--- src/rtl/wma_fir_pkg.sv ---
// wma_fir_filter shared constants and helpers.
// Binomial {1,3,3,1} taps, divide-by-8 normalisation.
package wma_fir_pkg;

  localparam int TAPS        = 4;
  localparam int COEFF[TAPS] = '{1, 3, 3, 1};
  localparam int NORM_SHIFT  = 3;
  localparam int ROUND_CONST = 4;

  function automatic int acc_width(input int n);
    return n + 3;
  endfunction

endpackage

--- src/rtl/wma_fir_if.sv ---
// Streaming sample bus for wma_fir_filter.
// Master drives samples in, slave returns filtered samples.
interface wma_fir_if #(
  parameter int N = 8
);

  logic [N-1:0] data_in;
  logic [N-1:0] data_out;

  modport master (
    output data_in,
    input  data_out
  );

  modport slave (
    input  data_in,
    output data_out
  );

endinterface

--- src/rtl/wma_fir_delay_line.sv ---
// Sample history for wma_fir_filter.
// Tap 0 (newest) sits in the low N bits of taps.
module wma_fir_delay_line
  import wma_fir_pkg::*;
#(
  parameter int N    = 8,
  parameter int TAPS = 4
) (
  input  logic            clk,
  input  logic            reset,
  input  logic [N-1:0]    din,
  output logic [TAPS*N-1:0] taps
);

  logic [TAPS*N-1:0] line_q;
  logic [TAPS*N-1:0] line_d;

  // shift every tap one place older, newest sample enters at tap 0
  always_comb begin
    line_d = {line_q[(TAPS-1)*N-1:0], din};
  end

  // history register, cleared asynchronously
  always_ff @(posedge clk or posedge reset) begin
    if (reset) begin
      line_q <= '0;
    end else begin
      line_q <= line_d;
    end
  end

  assign taps = line_q;

endmodule

--- src/rtl/wma_fir_filter.sv ---
// 4-tap {1,3,3,1}/8 moving-average filter, one sample per clock.
// Define WMA_FIR_ROUND_EN for round-half-up instead of truncation.
module wma_fir_filter
  import wma_fir_pkg::*;
#(
  parameter int N = 8
) (
  input  logic      clk,
  input  logic      reset,
  wma_fir_if.slave  bus
);

  localparam int AW = acc_width(N);

  logic [TAPS*N-1:0] taps;
  logic [AW-1:0]     tap;
  logic [AW-1:0]     acc;
  logic [AW-1:0]     acc_r;
  logic [N-1:0]      data_out_d;
  logic [N-1:0]      data_out_q;

  wma_fir_delay_line #(
    .N    (N),
    .TAPS (TAPS)
  ) u_dl (
    .clk   (clk),
    .reset (reset),
    .din   (bus.data_in),
    .taps  (taps)
  );

  // weighted sum of the pre-edge history; 3x done as (x<<1)+x
  always_comb begin
    acc = '0;
    tap = '0;
    for (int i = 0; i < TAPS; i++) begin
      tap = AW'(taps[i*N +: N]);
      if (COEFF[i] == 3) begin
        acc = acc + (tap << 1) + tap;
      end else begin
        acc = acc + tap;
      end
    end
  end

  // normalise; accumulator headroom keeps the result within N bits
  always_comb begin
`ifdef WMA_FIR_ROUND_EN
    acc_r = acc + AW'(ROUND_CONST);
`else
    acc_r = acc;
`endif
    data_out_d = acc_r[NORM_SHIFT +: N];
  end

  // output register, cleared asynchronously
  always_ff @(posedge clk or posedge reset) begin
    if (reset) begin
      data_out_q <= '0;
    end else begin
      data_out_q <= data_out_d;
    end
  end

  assign bus.data_out = data_out_q;

endmodule

--- src/flat_wrapper.sv ---
// flat-port wrapper written by rule: the top's interface ports become plain ports
module wma_fir_filter_flat import wma_fir_pkg::*;
#(
  parameter int N = 8
)
  (clk, reset, bus_data_in, bus_data_out);
  wma_fir_if #(.N(N)) bus_i ();
  input  logic clk;
  input  logic reset;
  input wire logic [$bits(bus_i.data_in)-1:0] bus_data_in;
  output wire logic [$bits(bus_i.data_out)-1:0] bus_data_out;
  assign bus_i.data_in = bus_data_in;
  assign bus_data_out = bus_i.data_out;
  wma_fir_filter #(.N(N)) u_core (.clk(clk), .reset(reset), .bus(bus_i));
endmodule
--- config.mk ---
export PLATFORM = asap7
export DESIGN_NAME = wma_fir_filter_flat
export DESIGN_NICKNAME = d
export VERILOG_FILES = /design/src/rtl/wma_fir_pkg.sv /design/src/rtl/wma_fir_if.sv /design/src/rtl/wma_fir_delay_line.sv /design/src/rtl/wma_fir_filter.sv /design/src/flat_wrapper.sv
export SDC_FILE = /design/constraint.sdc
export NUM_CORES = 1
export LEC_CHECK = 0
export ABC_AREA = 1
export BUFFER_PORTS_ARGS = -buffer_cell BUFx4_ASAP7_75t_R
export CORE_MARGIN = 1
export CORE_UTILIZATION = 50
export CORNER = TC
export CTS_BUF_LIST = BUFx8_ASAP7_75t_R BUFx16f_ASAP7_75t_R
export CTS_CLUSTER_DIAMETER = 25
export DETAILED_ROUTE_END_ITERATION = 16
export PLACE_DENSITY = 0.68
export SYNTH_ARGS = -nofsm -noshare
export SYNTH_HDL_FRONTEND = slang
export SYNTH_SLANG_ARGS = --single-unit
--- constraint.sdc ---
# times in ps, capacitances in fF
create_clock -name clk -period 740 [get_ports clk]
set_input_delay 37 -clock clk [delete_from_list [all_inputs] [get_ports clk]]
set_output_delay 37 -clock clk [all_outputs]
set_load 5 [all_outputs]
--- asap7_excerpts/config.mk ---
# From asap7/config.mk (excerpt)
# A value set with ?= is a default, which the design's own settings replace.
export DONT_USE_CELLS          = *x1p*_ASAP7* *xp*_ASAP7*
export DONT_USE_CELLS          += SDF* ICG*
export PLACE_DENSITY ?= 0.60
export MIN_ROUTING_LAYER       ?= M2
export MIN_CLK_ROUTING_LAYER   ?= M4
export MAX_ROUTING_LAYER       ?= M7
--- asap7_excerpts/tech.lef ---
# From asap7/lef/asap7_tech_1x_201209.lef (excerpt)
LAYER M2
  TYPE ROUTING ;
  DIRECTION HORIZONTAL ;
  WIDTH 0.018 ;
  PITCH 0.045 0.036 ;
END M2
LAYER M3
  TYPE ROUTING ;
  DIRECTION VERTICAL ;
  PITCH 0.036 ;
  WIDTH 0.018 ;
END M3
LAYER M4
  TYPE ROUTING ;
  DIRECTION HORIZONTAL ;
  PITCH 0.048 ;
  WIDTH 0.024 ;
END M4
LAYER M5
  TYPE ROUTING ;
  DIRECTION VERTICAL ;
  PITCH 0.048 ;
  WIDTH 0.024 ;
END M5
LAYER M6
  TYPE ROUTING ;
  DIRECTION HORIZONTAL ;
  PITCH 0.064 ;
  WIDTH 0.032 ;
END M6
LAYER M7
  TYPE ROUTING ;
  DIRECTION VERTICAL ;
  PITCH 0.064 ;
  WIDTH 0.032 ;
  TYPE ROUTING ;
  DIRECTION VERTICAL ;
END M7
# From asap7/lef/asap7sc7p5t_28_R_1x_220121a.lef (excerpt)
SITE asap7sc7p5t
  CLASS CORE ;
  SIZE 0.054 BY 0.270 ;
END asap7sc7p5t
--- asap7_excerpts/setRC.tcl ---
# From asap7/setRC.tcl (excerpt)
# kohm/um and fF/um, for estimates until the routed wires are extracted.
set_layer_rc -layer M2 -resistance 4.62311E-02 -capacitance 1.84542E-01
set_layer_rc -layer M3 -resistance 3.63251E-02 -capacitance 1.53955E-01
set_layer_rc -layer M4 -resistance 2.03083E-02 -capacitance 1.89434E-01
set_layer_rc -layer M5 -resistance 1.93005E-02 -capacitance 1.71593E-01
set_layer_rc -layer M6 -resistance 1.18619E-02 -capacitance 1.76146E-01
set_layer_rc -layer M7 -resistance 1.25311E-02 -capacitance 1.47030E-01
set_wire_rc -signal -resistance 3.23151E-02 -capacitance 1.73323E-01
set_wire_rc -clock -resistance 5.13971E-02 -capacitance 1.44549E-01
--- asap7_excerpts/cells.lib ---
/* An excerpt, not the whole library; the values are those that the flow read. It holds, for a
   selection of cell families, the type with the most instances after synthesis of the first run.
   Some cells of the worst setup path after layout of the first run are included. Delay tables are
   given for some arcs of that path, cut to the rows and columns near its slews and loads. Where
   several tables fit an arc's edges, the slowest sets its delay; tables that set no delay on this
   path are left out. Further tables are examples, with their first few index points only. All files
   have the units and conditions of the first. Other cells, attributes and tables are omitted. */
/* asap7/lib/NLDM/asap7sc7p5t_INVBUF_RVT_TT_nldm_220122.lib.gz */
library (asap7sc7p5t_INVBUF_RVT_TT_nldm_211120) {
  delay_model : table_lookup;
  capacitive_load_unit (1,ff);
  leakage_power_unit : "1pW";
  time_unit : "1ps";
  voltage_unit : "1V";
  nom_temperature : 25;
  nom_voltage : 0.7;
  operating_conditions (PVT_0P7V_25C) {
    process : 1;
    temperature : 25;
    voltage : 0.7;
  }
  lu_table_template (delay_template_7x7_x1) {
    variable_1 : input_net_transition;
    variable_2 : total_output_net_capacitance;
  }
  cell (INVx1_ASAP7_75t_R) {
    area : 0.04374;
    leakage_power () {
      value : 51.1588;
    }
    pin (Y) {
      direction : output;
      function : "!A";
      timing () {
        related_pin : "A";
        timing_sense : negative_unate;
        timing_type : combinational;
        cell_rise (delay_template_7x7_x1) {
          index_1 ("10, 20, 40, 80");
          index_2 ("1.44, 2.88");
          values ( \
            "11.6159, 17.3129", \
            "15.2686, 21.1646", \
            "20.6986, 28.2361", \
            "28.1233, 38.7407" \
          );
        }
      }
    }
    pin (A) {
      direction : input;
      capacitance : 0.619928;
    }
  }
}
/* asap7/lib/NLDM/asap7sc7p5t_OA_RVT_TT_nldm_211120.lib.gz */
library (asap7sc7p5t_OA_RVT_TT_nldm_211120) {
  lu_table_template (delay_template_7x7_x1) {
    variable_1 : input_net_transition;
    variable_2 : total_output_net_capacitance;
  }
  cell (OAI21x1_ASAP7_75t_R) {
    area : 0.11664;
    pin (Y) {
      direction : output;
      function : "(!A1 * !A2) + (!B)";
      timing () {
        related_pin : "A1";
        timing_sense : negative_unate;
        timing_type : combinational;
        cell_fall (delay_template_7x7_x1) {
          index_1 ("10, 20, 40");
          index_2 ("1.44, 2.88");
          values ( \
            "10.9496, 15.1471", \
            "12.9974, 17.48", \
            "16.0822, 21.3603" \
          );
        }
      }
    }
    pin (A1) {
      direction : input;
      capacitance : 1.1124;
    }
    pin (A2) {
      direction : input;
      capacitance : 0.952497;
    }
    pin (B) {
      direction : input;
      capacitance : 1.25069;
    }
  }
}
/* asap7/lib/NLDM/asap7sc7p5t_SEQ_RVT_TT_nldm_220123.lib */
library (asap7sc7p5t_SEQ_RVT_TT_nldm_220123) {
  power_lut_template (passive_power_template_7x1) {
    variable_1 : input_transition_time;
  }
  cell (DFFASRHQNx1_ASAP7_75t_R) {
    area : 0.37908;
    leakage_power () {
      value : 288.555;
    }
    pin (QN) {
      direction : output;
      function : "IQN";
    }
    pin (CLK) {
      direction : input;
      capacitance : 0.462899;
      internal_power () {
        when : "(!D * !RESETN * !SETN * !QN)";
        rise_power (passive_power_template_7x1) {
          index_1 ("5, 10");
          values ( \
            "0.267014, 0.264108" \
          );
        }
      }
    }
    pin (D) {
      direction : input;
      capacitance : 0.561679;
    }
    pin (RESETN) {
      direction : input;
      capacitance : 0.73979;
    }
    pin (SETN) {
      direction : input;
      capacitance : 1.07945;
    }
    ff (IQN,IQNN) {
      clear : "!SETN";
      clocked_on : "CLK";
      next_state : "!D";
      preset : "!RESETN";
    }
  }
}
/* asap7/lib/NLDM/asap7sc7p5t_SIMPLE_RVT_TT_nldm_211120.lib.gz */
library (asap7sc7p5t_SIMPLE_RVT_TT_nldm_211120) {
  lu_table_template (delay_template_7x7_x1) {
    variable_1 : input_net_transition;
    variable_2 : total_output_net_capacitance;
  }
  cell (FAx1_ASAP7_75t_R) {
    area : 0.20412;
    leakage_power () {
      value : 212.189;
    }
    pin (CON) {
      direction : output;
      function : "(!A * !B) + (!A * !CI) + (!B * !CI)";
    }
    pin (SN) {
      direction : output;
      function : "(A * B * !CI) + (A * !B * CI) + (!A * B * CI) + (!A * !B * !CI)";
      timing () {
        related_pin : "CON";
        timing_sense : negative_unate;
        timing_type : combinational_fall;
        when : "(A * B * !CI)";
        cell_fall (delay_template_7x7_x1) {
          index_1 ("40, 80, 160");
          index_2 ("0.72, 1.44, 2.88");
          values ( \
            "18.2866, 23.1746, 31.0126", \
            "23.8213, 30.5483, 41.0534", \
            "30.8099, 39.9598, 54.6252" \
          );
        }
      }
    }
    pin (A) {
      direction : input;
      capacitance : 1.82696;
    }
    pin (B) {
      direction : input;
      capacitance : 1.99671;
    }
    pin (CI) {
      direction : input;
      capacitance : 1.49446;
    }
  }
  cell (NAND2x1_ASAP7_75t_R) {
    area : 0.08748;
    leakage_power () {
      value : 91.2355;
    }
    pin (Y) {
      direction : output;
      function : "(!A) + (!B)";
      timing () {
        related_pin : "A";
        timing_sense : negative_unate;
        timing_type : combinational;
        cell_rise (delay_template_7x7_x1) {
          index_1 ("10, 20, 40");
          index_2 ("0.72, 1.44");
          values ( \
            "12.0925, 15.154", \
            "15.7507, 18.7545", \
            "21.3315, 25.3203" \
          );
        }
      }
    }
    pin (A) {
      direction : input;
      capacitance : 0.990183;
    }
    pin (B) {
      direction : input;
      capacitance : 0.990331;
    }
  }
  cell (XNOR2x2_ASAP7_75t_R) {
    area : 0.16038;
    pin (Y) {
      direction : output;
      function : "(A * B) + (!A * !B)";
      timing () {
        related_pin : "A";
        timing_sense : positive_unate;
        timing_type : combinational;
        when : "B";
        cell_fall (delay_template_7x7_x1) {
          index_1 ("20, 40, 80, 160");
          index_2 ("1.44, 2.88");
          values ( \
            "30.7335, 34.3961", \
            "35.5789, 39.1884", \
            "43.2551, 47.0926", \
            "54.2038, 58.311" \
          );
        }
      }
    }
    pin (A) {
      direction : input;
      capacitance : 0.972655;
    }
    pin (B) {
      direction : input;
      capacitance : 0.940348;
    }
  }
  cell (XOR2x2_ASAP7_75t_R) {
    area : 0.16038;
    leakage_power () {
      value : 239.295;
    }
    pin (Y) {
      direction : output;
      function : "(A * !B) + (!A * B)";
    }
    pin (A) {
      direction : input;
      capacitance : 0.920837;
    }
    pin (B) {
      direction : input;
      capacitance : 0.972031;
    }
  }
}
Word-level counts from Yosys, hierarchy flattened:

Cells that the tools add are included.

* register bits after elaboration: 40
* word-level logic and storage cells: 7

* $add $sub $neg: 5

Operators by type and width (number)
* 11-bit by 8-bit adder with 11-bit output: 3
* 11-bit by 9-bit adder with 11-bit output: 1
* 8-bit by 9-bit adder with 10-bit output: 1

Depth between registers and ports, before layout:

Gate-level depths: netlist of the first run.

* word-level depth: 5
* depth in mapped cells: 19

Modules after synthesis:

From an unflattened synthesis of the first run, not the netlist that was laid out.

* cell total of the unflattened synthesis: 220
* area total of the unflattened synthesis: 33.767 um^2

Modules (own cells, without submodules)
* wma_fir_filter: area an instance 19.187 um^2, seq. area each 3.033 um^2, cells an instance 154, times used 1
* wma_fir_delay_line: area an instance 14.580 um^2, seq. area each 12.131 um^2, cells an instance 66, times used 1

Least setup slack after synthesis of the first run:

Ideal clock, no wire load.

* path kind: register to register
* start: register u_core.u_dl.line_q[9] (netlist: u_core.u_dl.taps[9])
* end: register u_core.data_out_q[6] (netlist: u_core.bus.data_out[6])
* stages on the path, launching flop included: 17
* data required time: 716.2 ps
* path slack: 169.8 ps
* data arrival time: 546.4 ps
* path through: DFFASRHQNx1 -> INVx1 -> FAx1 -> XNOR2x2 -> FAx1 -> INVx1 -> FAx1 -> INVx1 -> FAx1 -> FAx1 -> INVx1 -> FAx1 -> NAND3x1 -> AOI21x1 -> NAND2x1 -> AOI21x1 -> NOR2x2

* cells in the longest elaborated chain, start to end: 5

Ends and longest elaborated chain
* start, declared: RTL line wma_fir_delay_line.sv:15 `logic [TAPS*N-1:0] line_q;`
* start signal, assigned: RTL line wma_fir_delay_line.sv:28 `line_q <= line_d;`
* 8-bit by 9-bit adder with 10-bit output: RTL line wma_fir_filter.sv:39 `acc = acc + (tap << 1) + tap;`
* 11-bit by 8-bit adder with 11-bit output (*): RTL line wma_fir_filter.sv:39
* 11-bit by 9-bit adder with 11-bit output (*): RTL line wma_fir_filter.sv:39
* 11-bit by 8-bit adder with 11-bit output (*): RTL line wma_fir_filter.sv:39
* 11-bit by 8-bit adder with 11-bit output (*): RTL line wma_fir_filter.sv:41 `acc = acc + tap;`
* named net u_core.acc[9]: RTL line wma_fir_filter.sv:17 `logic [AW-1:0] acc;`
* end signal, assigned: RTL line wma_fir_filter.sv:61 `data_out_q <= data_out_d;`
* end, declared: RTL line wma_fir_filter.sv:20 `logic [N-1:0] data_out_q;`

Mark *: on every way through the listed nets, which the timed path passes. The rest lies on a longest branch.

Worst setup path in the final report of the first run:

* start: register u_core.u_dl.line_q[13] (netlist: u_core.u_dl.taps[13])
* end: register u_core.data_out_q[5] (netlist: u_core.bus.data_out[5])

Same word-level chain as after synthesis.

Cells and area after synthesis of the first run, for the excerpt's cell types:

Instances and area
* INVx1: number 67, area of all instances 2.931 um^2
* DFFASRHQNx1: number 40, area of all instances 15.163 um^2
* FAx1: number 24, area of all instances 4.899 um^2
* NAND2x1: number 17, area of all instances 1.487 um^2
* XOR2x2: number 11, area of all instances 1.764 um^2
* OAI21x1: number 10, area of all instances 1.166 um^2
* XNOR2x2: number 6, area of all instances 0.962 um^2
* types not in the excerpt (18): number 56, area of all instances 6.328 um^2
* all cells: number 231, area of all instances 34.700 um^2

Cell delays on the worst setup path of the routed design of the first run:

With extracted wires. A load is pins plus wire; the timer also models wire resistance, so a delay can differ from the table's value at that load.

* path kind: register to register
* launch clock arrival: 48.4 ps

Arc by arc
* DFFASRHQNx1: pins CLK to QN, edges rise to fall, input wire delay 0.0 ps, input transition 16.8 ps, fanout 2, load 1.62 fF, cell delay 63.3 ps
* XOR2x2: pins B to Y, edges fall to rise, input wire delay 0.1 ps, input transition 29.1 ps, fanout 2, load 1.93 fF, cell delay 41.7 ps
* INVx1: pins A to Y, edges rise to fall, input wire delay 0.1 ps, input transition 15.0 ps, fanout 3, load 2.70 fF, cell delay 15.9 ps
* OA21x2: pins A1 to Y, edges fall to fall, input wire delay 0.2 ps, input transition 22.0 ps, fanout 2, load 2.31 fF, cell delay 30.1 ps
* NAND2x1: pins A to Y, edges fall to rise, input wire delay 0.1 ps, input transition 14.5 ps, fanout 1, load 1.19 fF, cell delay 15.7 ps
* OAI21x1: pins A1 to Y, edges rise to fall, input wire delay 0.1 ps, input transition 18.0 ps, fanout 1, load 1.71 fF, cell delay 13.3 ps
* XOR2x1: pins A to Y, edges fall to fall, input wire delay 0.2 ps, input transition 18.9 ps, fanout 1, load 1.57 fF, cell delay 28.6 ps
* FAx1: pins CI to CON, edges fall to rise, input wire delay 0.1 ps, input transition 17.2 ps, fanout 7, load 7.08 fF, cell delay 72.5 ps
* FAx1: pins CON to SN, edges rise to fall, input wire delay 0.0 ps, input transition 143.0 ps, fanout 1, load 0.74 fF, cell delay 29.6 ps
* INVx1: pins A to Y, edges fall to rise, input wire delay 0.1 ps, input transition 39.1 ps, fanout 1, load 1.56 fF, cell delay 21.0 ps
* FAx1: pins CI to CON, edges rise to fall, input wire delay 0.1 ps, input transition 24.1 ps, fanout 5, load 5.42 fF, cell delay 47.5 ps
* FAx1: pins CON to SN, edges fall to rise, input wire delay 0.0 ps, input transition 84.9 ps, fanout 1, load 0.71 fF, cell delay 29.1 ps
* INVx1: pins A to Y, edges rise to fall, input wire delay 0.0 ps, input transition 38.0 ps, fanout 1, load 1.63 fF, cell delay 18.2 ps
* FAx1: pins CI to CON, edges fall to rise, input wire delay 0.2 ps, input transition 20.4 ps, fanout 3, load 3.28 fF, cell delay 43.7 ps
* FAx1: pins CON to SN, edges rise to fall, input wire delay 0.0 ps, input transition 77.2 ps, fanout 2, load 2.10 fF, cell delay 34.7 ps
* XNOR2x2: pins A to Y, edges fall to fall, input wire delay 0.2 ps, input transition 66.3 ps, fanout 3, load 2.78 fF, cell delay 44.0 ps
* INVx1: pins A to Y, edges fall to rise, input wire delay 0.2 ps, input transition 17.7 ps, fanout 2, load 1.88 fF, cell delay 16.1 ps
* OA21x2: pins A1 to Y, edges rise to rise, input wire delay 0.2 ps, input transition 21.1 ps, fanout 1, load 1.27 fF, cell delay 25.7 ps
* OAI21x1: pins B to Y, edges rise to fall, input wire delay 0.0 ps, input transition 11.8 ps, fanout 2, load 2.06 fF, cell delay 14.2 ps
* XOR2x2: pins A to Y, edges fall to rise, input wire delay 0.1 ps, input transition 19.9 ps, fanout 1, load 0.71 fF, cell delay 35.1 ps

* data arrival time: 690.4 ps
* data required time: 770.9 ps
* path slack: 80.4 ps

==> results of run 1 <==
==> routing by layer <==
| layer | routed length, um | vias up | part of all wire, % |
|---|---|---|---|
| M1 | - | 706 | - |
| M2 | 151 | 1067 | 38 |
| M3 | 211 | 63 | 52 |
| M4 | 28 | 9 | 7.0 |
| M5 | 10 | 0 | 2.5 |
| M6 | 0 | 0 | 0 |
| M7 | 0 | - | 0 |
==> cell type report <==
type	count	share of cell area (%)
inverter	71	7.687
multi-input combinational	116	38.40
clock inverter	2	0.4231
clock buffer	6	2.539
tap	60	4.231
tie	40	4.231
sequential	40	36.67
timing repair buffer	26	5.818
==> worst paths after layout <==
check                                     start                     end  slack (ps)  depth (start not counted)
max                        u_core.u_dl.taps[13]  u_core.bus.data_out[5]          80                         16
min                              bus_data_in[5]     u_core.u_dl.taps[5]          13                          2
max reg2reg                u_core.u_dl.taps[13]  u_core.bus.data_out[5]          80                         16
min reg2reg                 u_core.u_dl.taps[0]     u_core.u_dl.taps[8]          57                          1
max in group asynchronous                 reset     u_core.u_dl.taps[6]         675                          3
min in group asynchronous                 reset    u_core.u_dl.taps[26]          37                          3
==> state kept, by name (all words and copies together) (netlist names) <==
name                 cells
u_core.u_dl.taps        32
u_core.bus.data_out      8
==> cell usage in the layout (no fill, tap or decap), types with 2 or more instances in the layout <==
cell type	instances
AND2x2	2
AO21x1	4
AOI21x1	11
BUFx2	8
BUFx4	17
BUFx8	6
DFFASRHQNx1	40
FAx1	24
INVx1	67
INVx2	3
INVx4	2
MAJx2	2
NAND2x1	17
NAND2x2	4
NOR2x1	8
NOR2x2	2
OA21x2	7
OAI21x1	10
TIEHIx1	40
XNOR2x2	6
XOR2x1	3
XOR2x2	11
==> power groups by stage <==
stage               clock [mW]  sequential, mW  combinational (mW)
floorplan                    0          0.0739               0.163
CTS                     0.0522          0.0730               0.183
global placement             0          0.0741               0.180
finish                  0.0513          0.0729               0.182
detailed placement           0          0.0743               0.182
global route            0.0541          0.0734               0.191
==> critical path, cell delays in order, from the launching register on <==
cell	delay, ps
DFFASRHQNx1	63
XOR2x2	42
INVx1	16
OA21x2	30
NAND2x1	16
OAI21x1	13
XOR2x1	29
FAx1	102
INVx1	21
FAx1	77
INVx1	18
FAx1	78
XNOR2x2	44
INVx1	16
OA21x2	26
OAI21x1	14
XOR2x2	35
==> cell usage after synthesis <==
cell,count
AND2x2,2
AND2x4,1
AO21x1,4
AOI211x1,1
AOI21x1,11
AOI22x1,1
BUFx6f,3
DFFASRHQNx1,40
FAx1,24
INVx1,67
INVx2,3
INVx3,1
MAJx2,2
NAND2x1,17
NAND2x2,4
NAND3x1,1
NOR2x1,8
NOR2x2,2
OA21x2,7
OAI21x1,10
OR3x1,1
TIEHIx1,1
XNOR2x2,6
XOR2x1,3
XOR2x2,11
==> kinds of logic after synthesis <==
kind of cell             after synthesis  share of synthesized area [%]
AO/OA/AOI/OAI                         34                          11.05
XOR/XNOR                              20                          9.370
adder cells (fa/ha/maj)               26                          14.87
buffers and inverters                 74                          10.42
flip-flops                            40                          43.70
other                                  1                         0.1261
AND/OR/NAND/NOR                       36                          10.46
==> timing repair <==
item / CTS / global route
setup buffers: 0 / 0
hold buffers: 8 / 0
hold endpoints to repair: 8 / 0
==> per-stage QoR <==
step | total power, mW | area [um^2] | setup WS, ps
after floorplan | 0.2368 | 36.41 | 169.8
after global placement | 0.2546 | 39.54 | 93.83
after detailed placement | 0.2566 | 39.54 | 85.41
after CTS | 0.3084 | 41.35 | 81.11
after global routing | 0.3189 | 41.35 | 51.42
final | 0.3060 | 41.35 | 80.44
==> impl_metrics.env, run 1 <==
export IMPL_status="finished, final reports clean"
export IMPL_switchingPower_mw=0.1263
export IMPL_die_w_um=10.33
export IMPL_seqCellArea_um2=15.16
export IMPL_hpwl_um=338.1
export IMPL_setup_viol=0
export IMPL_synthCells=231
export IMPL_fin_worst_skew_ps=2.489
export IMPL_cp_arrival_ps=690
export IMPL_ir_worst_vdd_mv=1.559
export IMPL_rsz0062_at_grt="no"
export IMPL_dieArea_um2=106.7
export IMPL_grt_max_degree=41
export IMPL_synthDistinctLibCells=25
export IMPL_grt_use_m3_pct=10.79
export IMPL_wl_per_cell_um=1.114
export IMPL_startpoint_type="flop"
export IMPL_critPathCaptureType="flop"
export IMPL_ys_seq_elements=40
export IMPL_grt_busiest_layer="M2"
export IMPL_netlist_area_um2=34.70
export IMPL_clock_latency_ps=48
export IMPL_gp_congestion=0.5269
export IMPL_cts_made_buffers=5
export IMPL_firstDrtPassIters=2
export IMPL_drtAntennaViolNets=0
export IMPL_finalHoldViolCount=0
export IMPL_antennaDiodeCount=0
export IMPL_ys_seq_area_share_pct=43.70
export IMPL_nets=334
export IMPL_grt_usage_pct=5.313
export IMPL_syn2layout_area_growth_pct=19.16
export IMPL_crit_fanout=7
export IMPL_cts_root_buf="BUFx8"
export IMPL_sw_frac_of_total_pct=41.29
export IMPL_routed_wl_um=402
export IMPL_p_per_area_mw_per_mm2=7399
export IMPL_cts_resized=0
export IMPL_synth_warnings=1
export IMPL_fin_cells=361
export IMPL_p_clk_share_pct=16.8
export IMPL_viasPerCell=5.111
export IMPL_final_util_pct=61.79
export IMPL_period_share_pct=89.13
export IMPL_clock_path_buffers=2
export IMPL_drtIter0Drc=52
export IMPL_grt_pass1_vias=1862
export IMPL_hold_class="in -> reg"
export IMPL_cts_max_level=2
export IMPL_synth_area_top_cells="DFFASRHQNx1 (44%), FAx1 (14%), INVx1 (8.4%), XOR2x2 (5.1%), NAND2x1 (4.3%)"
export IMPL_fmax_mhz=1516
export IMPL_yosysTopAreaCell="DFFASRHQNx1"
export IMPL_relSlewSlack_pct=42.20
export IMPL_period_needed_ps=659.6
export IMPL_post_route_cells_drive_above_1_share_pct=24.25
export IMPL_start_util_pct=51.85
export IMPL_drv_cap=0
export IMPL_syn_area_per_cell_um2=0.1502
export IMPL_cts_sinks=40
export IMPL_power_frac_comb_pct=59.4
export IMPL_grt_overflow_total=0
export IMPL_place_inst=345
export IMPL_drc_errors=0
export IMPL_slew_viol_final=0
export IMPL_cts_tree="built"
export IMPL_cp_required_ps=771
export IMPL_synth_top_area_share_pct=43.70
export IMPL_rows=30
export IMPL_num_io_pins=18
export IMPL_grt_pass1_wl_um=754
export IMPL_core_um2=66.92
export IMPL_vias=1845
export IMPL_m4_usage_pct=2.208
export IMPL_clk_pin_slew_ps=17
export IMPL_use_m2_pct=11.24
export IMPL_pwr_share_seq_pct=23.8
export IMPL_fill_cells=390
export IMPL_worst_pin_slew_ps=185.0
export IMPL_finalSetupTns_ps=0
export IMPL_p_leak_nw=22.64
export IMPL_whs_ps=12.51
export IMPL_p_int_mw=0.1796
export IMPL_numPortBuffers=17
export IMPL_multi_input_area_um2=15.88
export IMPL_die_height_um=10.33
export IMPL_path_class="reg -> reg"
No activity file was read; power rests on OpenSTA's default activity.
==> inputs of run 2 (changes only) <==
--- a/config.mk
+++ b/config.mk
@@ -6,6 +6,7 @@
 export NUM_CORES = 1
 export LEC_CHECK = 0
-export ABC_AREA = 1
+export ABC_AREA = 0
 export BUFFER_PORTS_ARGS = -buffer_cell BUFx4_ASAP7_75t_R
+export CORE_ASPECT_RATIO = 0.8
 export CORE_MARGIN = 1
 export CORE_UTILIZATION = 50
==> constraint.sdc (replaced) <==
# times in ps, capacitances in fF
create_clock -name clk -period 740 [get_ports clk]
set_input_delay 37 -clock clk [delete_from_list [all_inputs] [get_ports clk]]
set_output_delay 37 -clock clk [all_outputs]
set_load 10 [all_outputs]
==> run 2 against run 1 <==
Global-route usage about the same. Largest power group unchanged. Synthesized area down 4.6%. Register-to-register slack worse by 31 ps. Combinational power up 9%. Highest routed layer unchanged. First-iteration DRC count up 1.9%. Cell count down 8.0%. Utilization up 0.42 points. Worst setup slack worse by 31 ps. Critical endpoint is now u_core.bus.data_out[7]. Clock skew down 0.38 ps. Critical path depth up 1.
==> impl_metrics.env, run 2 <==
export IMPL_viasPerCell=5.358
export IMPL_reg2regPathDepth=17
export IMPL_multi_input_area_um2=14.78
export IMPL_p_total_mw=0.3163
export IMPL_yosys_top_cells_count="INVx1 (64), DFFASRHQNx1 (40), FAx1 (24), XNOR2x2 (19), MAJx2 (13)"
export IMPL_grt_overflow_total=0
export IMPL_p_per_area_mw_per_mm2=7986
export IMPL_async_flop_share_pct=100.0
export IMPL_path_class="reg -> reg"
export IMPL_layout_common_cells="INVx1 (64), DFFASRHQNx1 (40), TIEHIx1 (40), FAx1 (24), XNOR2x2 (19)"
export IMPL_synthMostInstantiatedCell="INVx1"
export IMPL_pwr_share_seq_pct=23.2
export IMPL_sw_frac_of_total_pct=40.45
export IMPL_p_clk_share_pct=14.3
export IMPL_grt_pass1_wl_um=728
export IMPL_cts_root_buf="BUFx8"
export IMPL_die_height_um=9.278
export IMPL_vias=1779
export IMPL_synthCells=210
export IMPL_synthDistinctLibCells=25
export IMPL_cts_resized=0
export IMPL_setup_viol=0
export IMPL_p_leak_nw=21.61
export IMPL_ys_seq_elements=40
export IMPL_clock_latency_ps=48
export IMPL_core_um2=63.69
export IMPL_numPortBuffers=17
export IMPL_ys_seq_area_share_pct=45.79
export IMPL_drc_errors=0
export IMPL_status="finished, final reports clean"
export IMPL_netlist_area_um2=33.11
export IMPL_switchingPower_mw=0.1280
export IMPL_dieArea_um2=103.0
export IMPL_fin_ws_ps=49.08
export IMPL_grt_max_degree=41
export IMPL_syn2layout_area_growth_pct=19.64
export IMPL_synth_top_area_share_pct=45.79
export IMPL_rows=26
export IMPL_period_share_pct=93.37
export IMPL_wl_m2_um=161
export IMPL_drtAntennaViolNets=0
export IMPL_layout_commonest_cell="INVx1"
export IMPL_clk_pin_slew_ps=16
export IMPL_finalHoldViolCount=0
export IMPL_worst_pin_slew_ps=203.4
export IMPL_synth_top_flop_cell="DFFASRHQNx1"
export IMPL_drtIter0Drc=53
export IMPL_gp_congestion=0.5522
export IMPL_cp_required_ps=782
export IMPL_r2r_slack_ps=49
export IMPL_post_cts_setup_buffers=0
export IMPL_routed_wl_um=400
export IMPL_postCtsHoldBufs=8
export IMPL_rsz0062_at_grt="no"
export IMPL_wl_m3_um=207
export IMPL_slew_viol_final=0
export IMPL_startpoint_type="flop"
export IMPL_wl_per_cell_um=1.205
export IMPL_preCtsSetupSlack_ps=50.43
export IMPL_cts_sinks=40
export IMPL_cts_made_buffers=5
export IMPL_fin_worst_skew_ps=2.113
export IMPL_finalSetupTns_ps=0
export IMPL_place_inst=317
export IMPL_die_w_um=11.10
export IMPL_critPathCaptureType="flop"
export IMPL_cp_arrival_ps=733
export IMPL_power_frac_comb_pct=62.5
export IMPL_fin_cells=332
export IMPL_grt_pass1_vias=1728
export IMPL_seqCellArea_um2=15.16
export IMPL_ir_worst_vdd_mv=2.680
export IMPL_yosysTopAreaCell="DFFASRHQNx1"
export IMPL_synth_warnings=1
export IMPL_fill_cells=333
export IMPL_cts_tree="built"
export IMPL_clock_path_buffers=2
export IMPL_largest_reg_flops=32
export IMPL_start_util_pct=51.99
export IMPL_drv_cap=0
export IMPL_grt_usage_pct=5.329
export IMPL_num_io_pins=18
export IMPL_syn_area_per_cell_um2=0.1577
export IMPL_wl_m4_um=26
export IMPL_firstDrtPassIters=3
export IMPL_nets=314
export IMPL_hpwl_um=325.8
export IMPL_period_needed_ps=690.9
export IMPL_relSlewSlack_pct=36.42
export IMPL_hold_path_cell_count=2
export IMPL_post_route_cells_drive_above_1_share_pct=32.14
export IMPL_p_int_mw=0.1884
export IMPL_cts_max_level=2
export IMPL_hold_class="in -> reg"
export IMPL_antennaDiodeCount=0
export IMPL_crit_fanout=5
export IMPL_fmax_mhz=1447
export IMPL_synth_area_top_cells="DFFASRHQNx1 (46%), FAx1 (15%), XNOR2x2 (9.2%), INVx1 (8.5%), MAJx2 (5.2%)"
run 2: layout make-up:
| class | count | share of cell area, % |
|---|---|---|
| multi-input cells | 100 | 37.32 |
| tie cells | 40 | 4.417 |
| well taps | 52 | 3.828 |
| inverters | 67 | 7.508 |
| repair buffers | 26 | 6.073 |
| clock inverters | 2 | 0.3681 |
| clock buffers | 5 | 2.208 |
| flip-flops and latches | 40 | 38.28 |
run 2: final timing paths:
check,startpoint,end
worst min-delay path,bus_data_in[2],u_core.u_dl.taps[2]
worst max register to register,u_core.u_dl.taps[1],u_core.bus.data_out[7]
worst min register to register,u_core.u_dl.taps[0],u_core.u_dl.taps[8]
max in group asynchronous,reset,u_core.u_dl.taps[7]
min in group asynchronous,reset,u_core.bus.data_out[0]
worst max-delay path,u_core.u_dl.taps[1],u_core.bus.data_out[7]
run 2: logic make-up (layout without fill, tap and decap cells):
kind of cell,after synthesis,count (layout),synth area share [%]
AO/OA/AOI/OAI,25,25,9.247
flip-flops,40,40,45.79
AND/OR/NAND/NOR,14,14,3.743
adder cells (fa/ha/maj),37,37,19.95
other,1,40,0.1321
XOR/XNOR,24,24,11.71
buffers and inverters,69,100,9.423
run 2: critical path, cell delays in order, from the launching register on:
cell	delay [ps]
DFFASRHQNx1	67
OR2x2	31
INVx1	14
FAx1	26
MAJx2	36
MAJx2	31
MAJx2	29
MAJx2	30
XNOR2x1	23
FAx1	58
INVx1	18
FAx1	64
INVx1	18
FAx1	88
AO22x1	46
AO221x1	38
OA211x2	39
OR3x1	27
run 2: metal layers:
layer  global-route usage (%)  share of wire [%]
M2                      12.05                 40
M3                      10.73                 52
M7                          0                  0
M4                      2.078                6.5
M5                      1.185                1.3
M6                          0                  0
run 2: power by group through the flow:
stage / logic [mW] / registers [mW] / clock network [mW]
6_report: 0.198 / 0.0735 / 0.0452
5_1_grt: 0.207 / 0.0740 / 0.0477
4_1_cts: 0.199 / 0.0736 / 0.0463
3_5_place_dp: 0.198 / 0.0748 / 0
3_3_place_gp: 0.197 / 0.0747 / 0
2_1_floorplan: 0.177 / 0.0744 / 0
run 2: stage by stage:
| step | hold WS (ps) | area [um^2] | utilization, % |
|---|---|---|---|
| global route | 11.87 | 39.61 | 62.20 |
| global placement | 49.47 | 38.01 | 59.68 |
| CTS | 13.19 | 39.61 | 62.20 |
| floorplan | 26.62 | 34.82 | - |
| detailed placement | 49.54 | 38.01 | 59.68 |
| finish | 13.63 | 39.61 | 62.20 |
==> inputs of run 3 (changes only) <==
PLACE_DENSITY = default   (was 0.68)
PLACE_DENSITY_LB_ADDON = 0.12   (was default)
==> run 3 against run 2 <==
Clock skew rose by 0.77 ps. Worst hold slack got worse by 1.5 ps. Global-route usage rose by 0.090 points. Sequential power barely moved. Critical path type unchanged.
==> impl_metrics.env, run 3 (same netlist as run 2, synthesis figures left out) <==
export IMPL_status="finished, final reports clean"
export IMPL_grt_max_degree=41
export IMPL_slew_viol_final=0
export IMPL_cts_tree="built"
export IMPL_layout_common_cells="INVx1 (64), DFFASRHQNx1 (40), TIEHIx1 (40), FAx1 (24), XNOR2x2 (19)"
export IMPL_p_leak_nw=21.79
export IMPL_path_class="reg -> reg"
export IMPL_nets=314
export IMPL_final_util_pct=62.41
export IMPL_grt_pass1_vias=1711
export IMPL_drtIter0Drc=35
export IMPL_cp_required_ps=783
export IMPL_clock_latency_ps=49
export IMPL_p_clk_share_pct=15.4
export IMPL_cts_max_level=2
export IMPL_critPathCaptureType="flop"
export IMPL_rsz0062_at_grt="no"
export IMPL_finalHoldViolCount=0
export IMPL_crit_chain="OR2x2, INVx1, FAx1, MAJx2, MAJx2, MAJx2, MAJx2, XNOR2x1, FAx1, INVx1, FAx1, INVx1, FAx1, AO22x1, AO221x1, OA211x2, OR3x1"
export IMPL_period_share_pct=92.82
export IMPL_clk_pin_slew_ps=18
export IMPL_relSlewSlack_pct=38.96
export IMPL_switchingPower_mw=0.1308
export IMPL_crit_fanout=5
export IMPL_p_per_area_mw_per_mm2=8059
export IMPL_dieArea_um2=103.0
export IMPL_grt_usage_pct=5.419
export IMPL_routed_wl_um=405
export IMPL_cts_made_buffers=5
export IMPL_grt_pass1_wl_um=737
export IMPL_wl_per_cell_um=1.216
export IMPL_syn2layout_area_growth_pct=20.04
export IMPL_layout_commonest_cell="INVx1"
export IMPL_p_int_mw=0.1895
export IMPL_hold_class="in -> reg"
export IMPL_cts_sinks=40
export IMPL_antennaDiodeCount=0
export IMPL_cp_arrival_ps=730
export IMPL_die_w_um=11.10
export IMPL_die_height_um=9.278
export IMPL_rows=26
export IMPL_num_io_pins=18
export IMPL_finalSetupTns_ps=0
export IMPL_ir_worst_vdd_mv=2.799
export IMPL_drv_cap=0
export IMPL_cts_root_buf="BUFx8"
export IMPL_clock_path_buffers=2
export IMPL_cpPeakStageDelay_ps=88
export IMPL_startpoint_type="flop"
export IMPL_start_util_pct=51.99
export IMPL_fin_worst_skew_ps=2.887
export IMPL_vias=1796
export IMPL_firstDrtPassIters=2
export IMPL_grt_overflow_total=0
export IMPL_largest_reg_flops=32
export IMPL_post_route_cells_drive_above_1_share_pct=32.38
export IMPL_viasPerCell=5.393
export IMPL_drtAntennaViolNets=0
export IMPL_cp_slowest_cell="FAx1"
export IMPL_pwr_share_seq_pct=22.9
export IMPL_hpwl_um=333.6
export IMPL_sw_frac_of_total_pct=40.84
export IMPL_gp_congestion=0.5621
export IMPL_drc_errors=0
export IMPL_power_frac_comb_pct=61.7
export IMPL_period_needed_ps=686.9
export IMPL_setup_viol=0
export IMPL_fmax_mhz=1456
export IMPL_numPortBuffers=17
export IMPL_worst_pin_slew_ps=195.3
export IMPL_core_um2=63.69
## run 3: final timing paths
path	startpoint	slack, ps	cells after the start	to
max	u_core.u_dl.taps[8]	53	17	u_core.bus.data_out[7]
min	bus_data_in[1]	12	2	u_core.u_dl.taps[1]
max reg2reg	u_core.u_dl.taps[8]	53	17	u_core.bus.data_out[7]
min reg2reg	u_core.u_dl.taps[0]	55	1	u_core.u_dl.taps[8]
max in group asynchronous	reset	673	3	u_core.u_dl.taps[12]
min in group asynchronous	reset	35	3	u_core.bus.data_out[6]
## run 3: area by class of cell
class,instances,area [um^2]
Tie cell,40,1.750
Timing Repair Buffer,26,2.406
Clock inverter,3,0.2770
Sequential cell,40,15.16
Tap cell,52,1.516
Multi-Input combinational cell,100,14.78
Fill cell,349,23.94
Inverter,67,2.974
Clock buffer,5,0.8748
## run 3: critical path: cells and delay by family (launching register included)
kind            cells  cell delay [ps]
fa+ha+maj           8              358
xor+xnor            1               23
buf+inv             3               49
simple gates        2               59
flops               1               68
compound gates      3              122
## run 3: per-layer routing
metal	GRT usage, %	up-vias	wire length [um]
M7	0	-	0
M6	0	0	0
M5	1.062	0	5
M4	2.039	6	25
M3	11.03	64	210
M2	12.31	1056	164
M1	-	670	-
## run 3: power groups by stage
| stage | clock network, mW | registers, mW | logic, mW |
|---|---|---|---|
| floorplan | 0 | 0.0744 | 0.177 |
| global placement | 0 | 0.0747 | 0.197 |
| CTS | 0.0504 | 0.0735 | 0.200 |
| finish | 0.0493 | 0.0734 | 0.198 |
| global route | 0.0518 | 0.0739 | 0.208 |
| detailed placement | 0 | 0.0748 | 0.199 |
## run 3: per-stage QoR
step / hold slack (ps) / area [um^2] / setup WS (ps) / instances / total power, mW
floorplan: 26.62 / 34.82 / 89.19 / 249 / 0.2513
global placement: 49.48 / 38.01 / 65.79 / 317 / 0.2716
detailed placement: 49.54 / 38.01 / 52.62 / 317 / 0.2736
CTS: 11.69 / 39.75 / 50.54 / 333 / 0.3234
global route: 10.54 / 39.75 / 19.98 / 333 / 0.3335
finish: 12.14 / 39.75 / 53.14 / 333 / 0.3203
## run 3: what timing repair did
item | 4_1_cts | 5_1_grt
hold buffers | 8 | 0
resized for setup | 0 | 0
setup buffers | 0 | 0
hold endpoints to repair | 8 | 0
